**src/rtl/rice_residual_decoder.sv**
```systemverilog
// Rebuilds folded Rice values u = (MSB << k) | LSB, zigzag-decodes them to signed
// residuals and queues them in a show-ahead FIFO while tracking subframe progress.
module rice_residual_decoder #(
    parameter int DEPTH = 8,
    parameter int OUT_W = 16
) (
    input  logic                    iClock,
    input  logic                    iReset,
    input  logic                    iStart,
    input  logic [15:0]             iBlockSize,
    input  logic [3:0]              iPredictorOrder,
    input  logic [15:0]             iMSB,
    input  logic [15:0]             iLSB,
    input  logic [3:0]              iRiceParam,
    input  logic                    iValid,
    output logic signed [OUT_W-1:0] oResidual,
    output logic                    oValid,
    input  logic                    iReady,
    output logic                    oAlmostFull,
    output logic                    oFrameDone,
    output logic [2:0]              oError
);
    localparam int PTR_W = $clog2(DEPTH);
    localparam int CNT_W = PTR_W + 1;
    localparam logic [CNT_W-1:0] FULL_COUNT = CNT_W'(DEPTH);

    typedef enum logic [1:0] {IDLE, RUN, DRAIN, FLUSH} stateType;
    stateType state, stateNext;

    logic [15:0]             expected, inCount, popCount, startExpected;
    logic                    s1Valid, s2Valid;
    logic [OUT_W-1:0]        s1U, uHalf;
    logic signed [OUT_W-1:0] s2Residual, headNext;
    logic signed [OUT_W-1:0] mem [DEPTH];
    logic [PTR_W-1:0]        wrPtr, rdPtr, rdPtrNext;
    logic [CNT_W-1:0]        count, countNext;
    logic [31:0]             uWide;
    logic                    rangeBad, accept, lastAccept, pop, lastPop, push, overflow;
    logic                    frameDoneNext;

    assign startExpected = iBlockSize - {12'b0, iPredictorOrder};
    assign uWide         = ({16'b0, iMSB} << iRiceParam) | {16'b0, iLSB};
    assign rangeBad      = |uWide[31:OUT_W];
    assign uHalf         = s1U >> 1;

    // iStart wins over everything else in its cycle: no accept, no pop, no write.
    assign accept     = iValid && !iStart && (state == RUN);
    assign lastAccept = accept && (inCount + 16'd1 == expected);
    assign pop        = oValid && iReady && !iStart;
    assign lastPop    = pop && (state == DRAIN) && (popCount + 16'd1 == expected);
    assign push       = s2Valid && !iStart && ((count != FULL_COUNT) || pop);
    assign overflow   = s2Valid && !iStart && (count == FULL_COUNT) && !pop;

    // NOTE: every always_comb output gets a default first, so no path can infer a latch.
    always_comb begin
        stateNext     = state;
        frameDoneNext = 1'b0;
        if (iStart) begin
            stateNext = (startExpected != 16'd0) ? RUN : FLUSH;
        end else begin
            case (state)
                RUN:   if (lastAccept) stateNext = DRAIN;
                DRAIN: if (lastPop) begin
                    stateNext     = IDLE;
                    frameDoneNext = 1'b1;
                end
                FLUSH: begin
                    stateNext     = IDLE;
                    frameDoneNext = 1'b1;
                end
                default: ;
            endcase
        end
    end

    always_comb begin
        countNext = count;
        rdPtrNext = rdPtr;
        headNext  = oResidual;
        if (iStart) begin
            countNext = '0;
            rdPtrNext = '0;
        end else begin
            if (pop) rdPtrNext = rdPtr + PTR_W'(1);
            if (push && !pop)      countNext = count + CNT_W'(1);
            else if (pop && !push) countNext = count - CNT_W'(1);
        end
        // Head register bypasses the array when the incoming word becomes the new head.
        if (countNext != '0)
            headNext = (push && (wrPtr == rdPtrNext)) ? s2Residual : mem[rdPtrNext];
    end

    // NOTE: the storage array has no reset; oValid and the head register guard its contents.
    always_ff @(posedge iClock) begin
        if (push) mem[wrPtr] <= s2Residual;
    end

    // NOTE: sequential state uses non-blocking assignments only, so all registers update together.
    always_ff @(posedge iClock or negedge iReset) begin
        if (!iReset) begin
            state       <= IDLE;
            expected    <= '0;
            inCount     <= '0;
            popCount    <= '0;
            s1Valid     <= 1'b0;
            s2Valid     <= 1'b0;
            s1U         <= '0;
            s2Residual  <= '0;
            wrPtr       <= '0;
            rdPtr       <= '0;
            count       <= '0;
            oResidual   <= '0;
            oValid      <= 1'b0;
            oAlmostFull <= 1'b0;
            oFrameDone  <= 1'b0;
            oError      <= '0;
        end else begin
            state       <= stateNext;
            count       <= countNext;
            rdPtr       <= rdPtrNext;
            oResidual   <= headNext;
            oValid      <= (countNext != '0);
            oAlmostFull <= ((FULL_COUNT - countNext) <= CNT_W'(2));
            oFrameDone  <= frameDoneNext;
            oError      <= oError | {iValid && !accept, accept && rangeBad, overflow};
            s1Valid     <= accept;
            s2Valid     <= s1Valid && !iStart;
            if (accept)  s1U        <= uWide[OUT_W-1:0];
            if (s1Valid) s2Residual <= s1U[0] ? ~uHalf : uHalf;
            if (iStart) begin
                expected <= startExpected;
                inCount  <= '0;
                popCount <= '0;
                wrPtr    <= '0;
            end else begin
                if (accept) inCount  <= inCount + 16'd1;
                if (pop)    popCount <= popCount + 16'd1;
                if (push)   wrPtr    <= wrPtr + PTR_W'(1);
            end
        end
    end
endmodule

```
**config.mk**
```make
export PLATFORM = asap7
export DESIGN_NAME = rice_residual_decoder
export DESIGN_NICKNAME = d
export VERILOG_FILES = /design/src/rtl/rice_residual_decoder.sv
export SDC_FILE = /design/constraint.sdc
export NUM_CORES = 1
export LEC_CHECK = 0
export BUFFER_PORTS_ARGS = -buffer_cell BUFx2_ASAP7_75t_R
export CAP_MARGIN = 10
export CELL_PAD_IN_SITES_DETAIL_PLACEMENT = 1
export CELL_PAD_IN_SITES_GLOBAL_PLACEMENT = 2
export CORE_ASPECT_RATIO = 0.5
export CORE_UTILIZATION = 45
export CORNER = BC
export DETAILED_ROUTE_END_ITERATION = 12
export GPL_TIMING_DRIVEN = 0
export PLACE_DENSITY = 0.95
export SYNTH_ARGS = -nofsm -noshare
export SYNTH_HDL_FRONTEND = slang
export SYNTH_SLANG_ARGS = --single-unit
```
**constraint.sdc**
```tcl
# times in ps, capacitances in fF
create_clock -name iClock -period 485 [get_ports iClock]
set_input_delay 121.25 -clock iClock [delete_from_list [all_inputs] [get_ports iClock]]
set_output_delay 121.25 -clock iClock [all_outputs]
set_load 1 [all_outputs]
```
# Yosys cells after proc, flatten, opt, wreduce, memory -nomap -nowiden
# Memories as Yosys holds them, arrays and structs flattened. A register that Yosys moved wholly into a read port is not among the register bits.
# Cells that the tools add are included.
[op_classes]
reduce_logical = 30
n_lt_le_gt_ge = 1
eq_ne = 9
shifts = 1
n_mux = 22
bitwise_logic = 3
addsub = 8
[op_table]
columns = ["op", "n"]
rows = [
  ["16-bit two-way mux", 5],
  ["16-bit by 1-bit adder with 16-bit output, second input constant", 2],
  ["16-bit == test", 2],
  ["32-bit by 16-bit OR with 32-bit output", 1],
  ["16-bit by 4-bit << shifter with 32-bit output", 1],
  ["1-bit logical AND", 16],
  ["15-bit NOT with 16-bit output", 1],
  ["16-bit nonzero test", 1],
  ["16-bit OR reduction", 1],
  ["16-bit by 4-bit subtractor with 16-bit output", 1],
  ["3-bit two-way mux", 4],
  ["4-bit two-way mux", 3],
  ["2-bit two-way mux", 4],
  ["4-bit nonzero test", 2],
  ["3-bit by 1-bit adder with 3-bit output, second input constant", 2],
  ["3-bit inequality test, second input constant", 2],
  ["2-bit one-hot mux with 3 select lines", 1],
  ["2-bit nonzero test", 3],
  ["1-bit logical NOT", 5],
  ["4-bit by 1-bit adder with 4-bit output, second input constant", 1],
  ["2-bit == test, second input constant", 2],
  ["4-bit == test, second input constant", 1],
  ["4-bit by 2-bit <= comparator with 1-bit output, second input constant", 1],
  ["1-bit two-way mux", 4],
  ["other kinds (8)", 8],
]
[word_totals]
memories = 1
ff_bits = 100
ramBits = 128
out_inout_bits = 22
[memory_table]
columns = ["name", "depth", "width", "read_ports", "rd_clocked_by_memory_dff", "wr", "line", "rtl"]
rows = [
  ["mem", 8, 16, 1, 1, 1, "34", "logic signed [OUT_W-1:0] mem [DEPTH];"],
]

# Logic depth before layout (Yosys ltp)
# Gate-level depths: netlist of run 1.
[logic_depth]
ltp_word = 11
mapped_depth = 12
ltp_nobuf = 11

# Least setup slack after synthesis of run 1
# Ideal clock, no wire load.
[synth_timing]
path_type = "in2reg"
start = "input iReady"
end = "register oResidual[11], read port of mem"
required_ps = 469.5
arrival_time_ps = 364.7
path_buffers = 2
path_stages = 11
setup_slack_ps = 104.9
path_cell_list = "BUFx2 -> INVx1 -> OR5x1 -> XOR2x2 -> NAND2x1 -> INVx1 -> XNOR2x2 -> OR4x1 -> BUFx3 -> OA211x2 -> OAI22x1"
[synth_between]
elab_chain_cells = 10
[synth_rtl]
columns = ["item", "line", "rtl"]
rows = [
  ["from (decl)", "18", "input logic iReady,"],
  ["1-bit logical AND * (2 in a row)", "49", "assign pop = oValid && iReady && !iStart;"],
  ["1-bit logical OR", "51", "assign push = s2Valid && !iStart && ((count != FULL_COUNT) || pop);"],
  ["1-bit logical AND", "51", ""],
  ["1-bit logical NOT", "86", "else if (pop && !push) countNext = count - CNT_W'(1);"],
  ["1-bit logical AND", "86", ""],
  ["4-bit two-way mux", "86", ""],
  ["4-bit two-way mux", "85", "if (push && !pop) countNext = count + CNT_W'(1);"],
  ["4-bit two-way mux", "80", "if (iStart) begin"],
  ["4-bit nonzero test", "89", "if (countNext != '0)"],
  ["to (decl)", "16", "output logic signed [OUT_W-1:0] oResidual,"],
]
# Every way passes the cells marked *; elsewhere a longest branch is shown, timed or not.
# A chain may end at the register's enable or synchronous reset.

# Worst setup path after layout of run 1
[layout_timing]
start = "input iReady"
end = "register oResidual[2], read port of mem"
# The elaborated chain is that of the path after synthesis.

==> results.md, run 1 <==
- 37 — post-synth cell types
- 3 — largest buffer count on any clock path
- 141 nW — Leak
- 39.3% — share of synthesized area occupied by flip-flops and latches
- 7140 um — global-route wire length before repair
- mem[2][9]$_DFFE_PP_ — Hold EP
- 57 — maximum number of pins on one net before global-route repair
- 222 um^2 — placed cell areas
- built — TritonCTS clock tree
- 132 ps — worst path setup slack after routing
- 9 — worst r2r path cells
- 14 ps — Worst-path clk slew
- state[1]$_DFFE_PN0P_ — Reg2Reg Capture Point
- 1889 — final cell count without fillers
- mem[2][9]$_DFFE_PP_ — origin of the worst min-delay path
- finished clean — outcome
- 83 — I/O pin cnt
- 335 — DRC violation total after the first TritonRoute iteration
- 17.2 um — Die Ht
- 0 — DRC
- 55 — Rows
- 450 um^2 — Core Area
- 1 — Yosys warning total
- 0.565 — gp weighted congestion
- 1865 — Placed Instances
- 207 um^2 — Post-Syn Area
- 244 — Clock Sink Count
- 32.3 um — Die X-Extent
- 80 — input/output buffers
- 72.8% — share of the clock period used by the worst path after layout
- 117 ps — transition time at the pin with the least slew margin
- OR4x1 — crit path max-delay cell type
- 0 — Final Hold Fails
- 3075 — filler cell count
- 4 — length of the first detailed-routing pass in iterations
- BUFx8 — clk root buf
- 399 ps — worst path arrival time
- inCount[4]$_DFFE_PN0P_ — startpoint of the worst register-to-register path
- 9560 nW/um^2 — power per unit of standard cell area
- 0 — gr ovfl total
- false — unrepaired setup endpoints after global routing
- 555 um^2 — Total Die Area
- 65 ps — clock latency on the worst-skew pair
- 74.4 ps — worst setup timing slack at the placement stage
- 0 — # setup viols final
- 0 — post-cts sizing count
- 4530 um — drt total wl
- 13.5k — number of global-route vias before repair
- 2830 MHz — f_max
- 10 — worst-path maximum fanout
- 1 — # H-tree levels
- 1 — hold path depth
- 10.4% — Layout Area Growth over Synthesis
- iReady — critical path launch point
- 9.80% — global-route usage over all layers
- 14 — CTS Buf Count
- 50.8% — Post-Route Utilization
- 2.40 um — wire length per cell
- 14.4k — vias after detailed routing
- BUFx2 -> INVx1 -> OR5x1 -> XOR2x2 -> NAND2x1 -> INVx1 -> XNOR2x2 -> OR4x1 -> BUFx3 -> OA211x2 -> OAI22x1 — CP cell instances
- buffers and inverters — largest delay contributor family on the critical path
- 46.0% — Initial Util
- 36.3% — layout cell share with drive strength beyond 1
- BUFx2, AOI21x1, DFFHQNx1 — most frequent cells in the layout
- BUFx2 — most frequent standard cell in the layout excluding fill and tap cells
- 228 um^2 — post-route cell area
- 1530 — Mapped Cells
- 0 — hold buffers post-CTS
- reg2reg — worst min-delay path class
- 531 ps — Critical Path RT
- 7.60 — Via-to-Cell Ratio
- 0 — total count of max-transition violations in the final report
- 3510 um — Post-DP HPWL
- flip-flop — nature of the critical path endpoint
- 0 ps — final-layout setup total negative slack
- 7.47 ps — Layout Skew
- 154 ps — setup slack, reg-to-reg
- 36 ps — delay of the slowest cell on the worst path
- 353 ps — fin crit period
- DFFHQNx1 — dominant register cell in the synthesized netlist
- 0 — Setup Fix Bufs, Post-CTS
- 0 — ant diodes
- 63.3% — Worst slew margin
- 1806 — number of nets in the finished design
- 47.5% — Async S/R FF share, synth
- 0 — ANT nets after route
- in2reg — type of the worst setup path
- 0 — Maximum Capacitance Violations
- 244 — post-synthesis register bit count
- input port — CP startpoint kind
- 3.65 mV — Worst IR Drop VDD
- INVx1 — most used cell along the critical path
- 4 — number of buffer and inverter instances along the worst setup path
- 0.135 um^2 — Avg Inst Size Synth
## registers in the layout, summed over array words and instances, names as in the netlist
name,flops
oResidual,16
oFrameDone,1
oAlmostFull,1
s2Residual,16
oValid,1
s1U,16
expected,16
count,4
s1Valid,1
mem,128
inCount,16
s2Valid,1
rdPtr,3
oError,3
popCount,16
wrPtr,3
state,2
## final cells by class
cell class | count | area (um^2) | share of cell area, %
Sequential cell | 244 | 81.3 | 35.6
Timing Repair Buffer | 82 | 6.49 | 2.84
Clock buffer | 21 | 5.51 | 2.41
Buffer | 122 | 8.98 | 3.93
Tap cell | 138 | 4.02 | 1.76
Inverter | 128 | 5.61 | 2.46
Tie cell | 116 | 5.07 | 2.22
Multi-Input combinational cell | 1035 | 111 | 48.6
Clock inverter | 3 | 0.408 | 0.179
## power breakdown
group | switching (W) | internal, W | total [W]
sequential | 0.0000665 | 0.000841 | 0.000907
combinational | 0.000347 | 0.000324 | 0.000671
clock | 0.000282 | 0.000325 | 0.000607
total | 0.000696 | 0.00149 | 0.00218
## synth_stat cells, types with 17 or more instances
master	n	area share (%)
OAI21x1	37	2.1
NOR2x1	39	1.6
OA211x2	79	4.5
XNOR2x2	48	3.7
INVx1	127	2.7
OR4x1	25	1.2
AND3x1	76	3.2
AND2x2	123	5.2
XOR2x2	37	2.9
AO21x1	66	2.8
AOI21x1	137	7.7
OA21x2	87	4.3
DFFHQNx1	128	18
OR3x1	58	2.5
BUFx2	120	4.2
DFFASRHQNx1	116	21
OR2x2	17	0.72
AOI211x1	25	2.1
NAND2x1	118	5.0
## layer usage
layer  wire [um]  vias to the layer above  track usage [%]
M1             -                     5513                -
M2          1840                     8184             23.6
M3          2310                      572             21.0
M4           282                       92             1.41
M5            91                        0             1.27
M6             0                        0                0
M7             0                        -                0
## kinds of logic after synthesis
kind of cell	after synthesis	share of synthesized area, %
AO/OA/AOI/OAI	465	25.9
XOR/XNOR	85	6.59
adder cells (fa/ha/maj)	2	0.197
buffers and inverters	250	7.05
flip-flops	244	39.3
other	1	0.0211
AND/OR/NAND/NOR	483	20.9
## worst max-delay path by stage
stage                           endpoint  slack (ps)  cells past startpoint
2_1_floorplan  oResidual[11]$_DFFE_PN0P_         105                     11
3_3_place_gp   oResidual[14]$_DFFE_PN0P_          75                     11
3_5_place_dp   oResidual[14]$_DFFE_PN0P_          74                     11
4_1_cts        oResidual[14]$_DFFE_PN0P_         138                     11
5_1_grt        oResidual[14]$_DFFE_PN0P_         131                     11
6_report        oResidual[2]$_DFFE_PN0P_         132                     11
## stage by stage
stage                     hold WS (ps)  total power (W)
after detailed placement          35.8          0.00160
after floorplan                   34.6          0.00146
after global routing              36.9          0.00225
after CTS                         36.0          0.00219
final                             35.7          0.00218
after global placement            35.4          0.00159
Note: power is estimated with default switching activity, not from simulation.
==> run 2: changes to the inputs <==
CORE_UTILIZATION = 42   (was 45)
PLACE_DENSITY = 0.92   (was 0.95)
clock period = 330 ps   (was 485 ps; I/O delays follow)
==> results.md, run 2 (synthesized netlist as in run 1, its figures left out) <==
- finished clean — outcome
- 14.5k — vias after detailed routing, +1.2%
- 2.41 um — wire length per cell, +0.59%
- 244 — Clock Sink Count, unchanged
- DFFASRHQNx1 — crit path max-delay cell type
- 52 — maximum number of pins on one net before global-route repair, -8.8%
- 1870 — Placed Instances, +0.27%
- 4 — length of the first detailed-routing pass in iterations, unchanged
- 16 ps — Worst-path clk slew, +2 ps
- 7.65 — Via-to-Cell Ratio, +0.64%
- 4580 um — drt total wl, +1.2%
- 17.7 um — Die Ht, +3.1%
- 0.00315 W — total power, +44%
- 0 — Maximum Capacitance Violations, unchanged
- reg2reg — type of the worst setup path
- 317 ps — fin crit period
- 83 — I/O pin cnt, unchanged
- 0.583 — gp weighted congestion, +3.2%
- 7100 um — global-route wire length before repair, -0.49%
- BUFx8 — clk root buf
- 12.8 ps — worst path setup slack after routing, -119 ps
- 591 um^2 — Total Die Area, +6.5%
- 0 — Final Hold Fails, unchanged
- 1 — # H-tree levels, unchanged
- M2 — busiest grt layer
- 33.4 um — Die X-Extent, +3.3%
- 3530 um — Post-DP HPWL, +0.74%
- 57 — Rows, +3.6%
- BUFx2 -> INVx2 -> AND2x2 -> OR4x1 -> AND3x1 -> OA21x2 -> BUFx2 -> OR3x1 -> BUFx2 -> BUFx3 -> OAI21x1 -> OA22x2 — CP cell instances
- 0 — gr ovfl total, unchanged
- 9.16% — global-route usage over all layers, -0.64 points
- 0 — # setup viols final, unchanged
- 0 — hold buffers post-CTS, unchanged
- 3 — largest buffer count on any clock path, unchanged
- 0 ps — final-layout setup total negative slack, unchanged
- 365 ps — worst path arrival time, -34 ps
- false — unrepaired setup endpoints after global routing
- 22.3% — global-route track usage on M2, -1.4 points
- 10.6% — Layout Area Growth over Synthesis
- 13.2k — number of global-route vias before repair, -2.4%
- 40 ps — delay of the slowest cell on the worst path, +4 ps
- mem — register with the most flip-flops
- 1900 — final cell count without fillers, +0.58%
- 14 — CTS Buf Count, unchanged
- built — TritonCTS clock tree
- 0 — DRC, unchanged
- 0 — ant diodes, unchanged
- 315 — DRC violation total after the first TritonRoute iteration, -6.0%
- 3150 MHz — f_max
- -34.0 ps — worst setup timing slack at the placement stage, -108 ps
- 19.5% — global-route track usage on M3, -1.5 points
- BUFx2, AOI21x1, DFFHQNx1 — most frequent cells in the layout
- 378 ps — Critical Path RT, -153 ps
- 10 — worst-path maximum fanout, unchanged
- 23.2 ps — minimum hold slack, -12.5 ps
- 42.9% — Initial Util, -3.1 points
- 5.73 ps — Layout Skew, -1.74 ps
- 64 ps — clock latency on the worst-skew pair, about the same
- 0 — total count of max-transition violations in the final report, unchanged
- 96.1% — share of the clock period used by the worst path after layout
- 13800 nW/um^2 — power per unit of standard cell area, +44%
- 108 ps — transition time at the pin with the least slew margin, -9.14 ps
- 0 — ANT nets after route, unchanged
- BUFx2 — most frequent standard cell in the layout excluding fill and tap cells
- 1812 — number of nets in the finished design, +0.33%
- 128 — flip-flop count of the largest register after layout, unchanged
- 4.70 mV — Worst IR Drop VDD, +28%
- BUFx2 — most used cell along the critical path
- 1.20% — GR M4 Demand/Resource, -0.21 points
- 482 um^2 — Core Area, +7.1%
- flip-flop — nature of the critical path endpoint
- 66.2% — Worst slew margin, +2.9 points
- in2async — worst min-delay path class
- 36.7% — layout cell share with drive strength beyond 1, +0.39 points
- flip-flop — CP startpoint kind
- 80 — input/output buffers, unchanged
- 142 nW — Leak, +0.35%
## run 2: cell types whose count changed in the layout (fill, tap and decap cells not counted), sizes merged
cell     previous run  this run
BUF               225       228
INV               131       133
CKINVDC             0         1
## run 2: power by group
group / internal, W / switching [W] / total (W) / leakage, nW
sequential: 0.00124 / 0.0000969 / 0.00133 / 29.4
clock: 0.000407 / 0.000421 / 0.000828 / 5.13
combinational: 0.000477 / 0.000511 / 0.000988 / 107
total: 0.00212 / 0.00103 / 0.00315 / 142
## run 2: routing by layer
layer | vias to the layer above | wire length (um) | share of wire, %
M2 | 8343 | 1890 | 41
M6 | 0 | 0 | 0
M5 | 0 | 106 | 2.3
M7 | - | 0 | 0
M1 | 5525 | - | -
M4 | 99 | 250 | 5.5
M3 | 570 | 2330 | 51
## run 2: final timing paths
check	startpoint	to	slack [ps]	cells after the start
worst max-delay path	oValid$_DFF_PN0_	oResidual[5]$_DFFE_PN0P_	13	12
worst min-delay path	iReset	expected[8]$_DFFE_PN0P_	23	1
worst max register to register	oValid$_DFF_PN0_	oResidual[5]$_DFFE_PN0P_	13	12
worst min register to register	mem[2][13]$_DFFE_PP_	mem[2][13]$_DFFE_PP_	36	1
min in group iClock	iLSB[13]	s1U[13]$_DFFE_PN0P_	34	3
max in group asynchronous	iReset	oResidual[5]$_DFFE_PN0P_	207	3
## run 2: final cells by class
class	instances	area, um^2
plain buffers	122	9.05
clock buffers	18	4.68
clock inverters	6	0.831
fillers	3147	253
inverters	128	5.64
multi-input cells	1035	111
flip-flops and latches	244	81.3
well taps	143	4.17
tie cells	116	5.07
repair buffers	88	7.01
## run 2: critical path: cells and delay by family, from the launching register on
family | cells | cell delay, ps
buffers and inverters | 5 | 108
AO/OA/AOI/OAI | 3 | 43
AND/OR/NAND/NOR | 4 | 100
flip-flops | 1 | 40
## run 2: timing repair
action	CTS	global route
setup endpoints to repair	1	11
resized for setup	0	2
setup buffers	1	5
pin swaps	0	3
## run 2: per-stage QoR
step | instance area (um^2) | utilization [%]
after CTS | 228 | 47.4
final | 229 | 47.5
after global placement | 222 | 46.1
after floorplan | 212 | -
after detailed placement | 223 | 46.2
after global routing | 229 | 47.5
==> run 3: changes to the inputs <==
CTS_BUF_LIST = BUFx16f_ASAP7_75t_R   (was not set)
==> results.md, run 3 (synthesized netlist as in run 1, its figures left out) <==
- finished clean — outcome
- mem — register with the most flip-flops
- 36.6% — layout cell share with drive strength beyond 1, -0.093 points
- reg2reg — type of the worst setup path
- 0 — DRC, unchanged
- inCount[0]$_DFFE_PN0P_ — startpoint of the worst register-to-register path
- 372 ps — Critical Path RT, -6 ps
- BUFx16f — clk root buf
- 81.3 um^2 — area used by sequential logic in the layout, unchanged
- BUFx2, AOI21x1, DFFHQNx1 — most frequent cells in the layout
- 0.00104 W — P_sw, +0.70%
- flip-flop — nature of the critical path endpoint
- 0 — Final Hold Fails, unchanged
- 14.4k — vias after detailed routing, -0.94%
- 5.02 ps — Layout Skew, -0.708 ps
- 1899 — final cell count without fillers, -0.053%
- BUFx2 — most frequent standard cell in the layout excluding fill and tap cells
- 4570 um — drt total wl, -0.28%
- 0.583 — gp weighted congestion, unchanged
- 223 um^2 — placed cell areas, unchanged
- 244 — Clock Sink Count, unchanged
- 9.15% — global-route usage over all layers, -0.011 points
- in2async — worst min-delay path class
- 0 — total count of max-transition violations in the final report, unchanged
- built — TritonCTS clock tree
- 41.9% — share of total power in sequential cells, -0.4 points
- 3100 MHz — f_max, -1.6%
- 4 — length of the first detailed-routing pass in iterations, unchanged
- 33.4 um — Die X-Extent, unchanged
- state[1]$_DFFE_PN0P_ — Reg2Reg Capture Point
- 7100 um — global-route wire length before repair, -0.11%
- 66.2% — Worst slew margin, +0.066 points
- flip-flop — CP startpoint kind
- 47.5% — Post-Route Utilization, about the same
- 14 — CTS Buf Count, unchanged
- 8 ps — setup slack, reg-to-reg, -5 ps
- 482 um^2 — Core Area, unchanged
- 3 — largest buffer count on any clock path, unchanged
- 0.00318 W — total power, +1.1%
- 13.2k — number of global-route vias before repair, -0.098%
- 9 — worst r2r path cells, -3
- 80 — input/output buffers, unchanged
- 31.0% — portion of total power attributed to combinational logic, -0.4 points
- 108 ps — transition time at the pin with the least slew margin, -0.212 ps
- 3530 um — Post-DP HPWL, unchanged
- 128 — flip-flop count of the largest register after layout, unchanged
- 1870 — Placed Instances, unchanged
- 10.7% — Layout Area Growth over Synthesis, about the same
- 9 — worst-path maximum fanout, -1
- 52 — maximum number of pins on one net before global-route repair, unchanged
- 97.7% — share of the clock period used by the worst path after layout, +1.6 points
- 142 nW — Leak, +0.14%
- 7.58 — Via-to-Cell Ratio, -0.88%
- 0 — ant diodes, unchanged
- 27.1% — part of the total power dissipated in the clock network, +0.8 points
- 3145 — filler cell count, -0.064%
- 591 um^2 — Total Die Area, unchanged
- 2.40 um — wire length per cell, -0.23%
- 295 — DRC violation total after the first TritonRoute iteration, -6.3%
- 6.06 mV — Worst IR Drop VDD, +29%
- 0 — Maximum Capacitance Violations, unchanged
- 13900 nW/um^2 — power per unit of standard cell area, +1.0%
- 57 — Rows, unchanged
- 0 — hold buffers post-CTS, unchanged
- 364 ps — worst path arrival time, about the same
- 322 ps — fin crit period, +5.17 ps
- 42.9% — Initial Util, unchanged
- 83 — I/O pin cnt, unchanged
- 0 — # setup viols final, unchanged
- 1811 — number of nets in the finished design, -0.055%
- 0 — gr ovfl total, unchanged
- 1 — # H-tree levels, unchanged
- 32.5% — switching share of power, -0.14 points
- 0.00215 W — cell-internal power, +1.3%
- 55 ps — clock latency on the worst-skew pair, -9 ps
- 0 — ANT nets after route, unchanged
- 229 um^2 — post-route cell area, about the same
- 17.7 um — Die Ht, unchanged
- 16 ps — Worst-path clk slew, about the same
- 111 um^2 — footprint of the multi-input gates, unchanged
==> run 3: cell count changes in the layout (fill, tap and decap cells not counted), sizes merged <==
cell,change
BUF,-4
INV,+3
==> run 3: cell type report <==
| cell class | count | area share [%] |
|---|---|---|
| multi-input combinational | 1035 | 48.5 |
| sequential | 244 | 35.5 |
| buffer | 122 | 3.95 |
| timing repair buffer | 87 | 3.02 |
| inverter | 128 | 2.46 |
| tie | 116 | 2.22 |
| clock buffer | 15 | 2.10 |
| tap | 143 | 1.82 |
| clock inverter | 9 | 0.433 |
==> run 3: worst max path at each step <==
stage / from / to / slack (ps) / cells after the start
floorplan: iReady / oResidual[13]$_DFFE_PN0P_ / 0.3 / 12
global placement: iStart / oResidual[5]$_DFFE_PN0P_ / -35 / 12
detailed placement: iStart / oResidual[5]$_DFFE_PN0P_ / -34 / 12
CTS: oValid$_DFF_PN0_ / oResidual[5]$_DFFE_PN0P_ / 0.9 / 12
global route: inCount[0]$_DFFE_PN0P_ / state[1]$_DFFE_PN0P_ / -2 / 9
finish: inCount[0]$_DFFE_PN0P_ / state[1]$_DFFE_PN0P_ / 8 / 9
==> run 3: metrics by stage <==
step | worst slack (ps) | hold WS, ps | setup TNS (ps)
2_1_floorplan | 0.266 | 34.6 | 0
3_3_place_gp | -35.4 | 35.4 | -509
3_5_place_dp | -34.0 | 35.8 | -502
4_1_cts | 0.888 | 29.4 | 0
5_1_grt | -1.80 | 30.9 | -1.80
6_report | 7.68 | 32.4 | 0
==> run 3: worst max-delay path, stage by stage, from the launching register on <==
cell         delay, ps
DFFASRHQNx1         53
OR5x1               39
BUFx6f              19
OR5x2               42
OR4x2               41
AO32x1              26
OR4x1               28
OR5x1               34
AND2x2              18
AOI211x1            10
==> run 3: per-layer routing <==
layer | GRT usage [%] | share of wire (%) | wire [um]
M4 | 1.17 | 5.2 | 239
M3 | 19.5 | 51 | 2320
M5 | 1.41 | 2.3 | 107
M2 | 22.3 | 42 | 1900
M7 | 0 | 0 | 0
M6 | 0 | 0 | 0
==> run 3: power by group through the flow <==
stage	registers [W]	clock network, W	logic (W)
after CTS	0.00134	0.000871	0.000988
after global routing	0.00134	0.000900	0.00103
after detailed placement	0.00137	0	0.000983
after floorplan	0.00135	0	0.000795
final	0.00133	0.000864	0.000987
after global placement	0.00137	0	0.000972
==> run 3: timing repair <==
action                                  4_1_cts  5_1_grt
endpoints found under the setup margin        1       11
resized for setup                             0        2
setup buffers                                 1        4
pin swaps                                     0        3
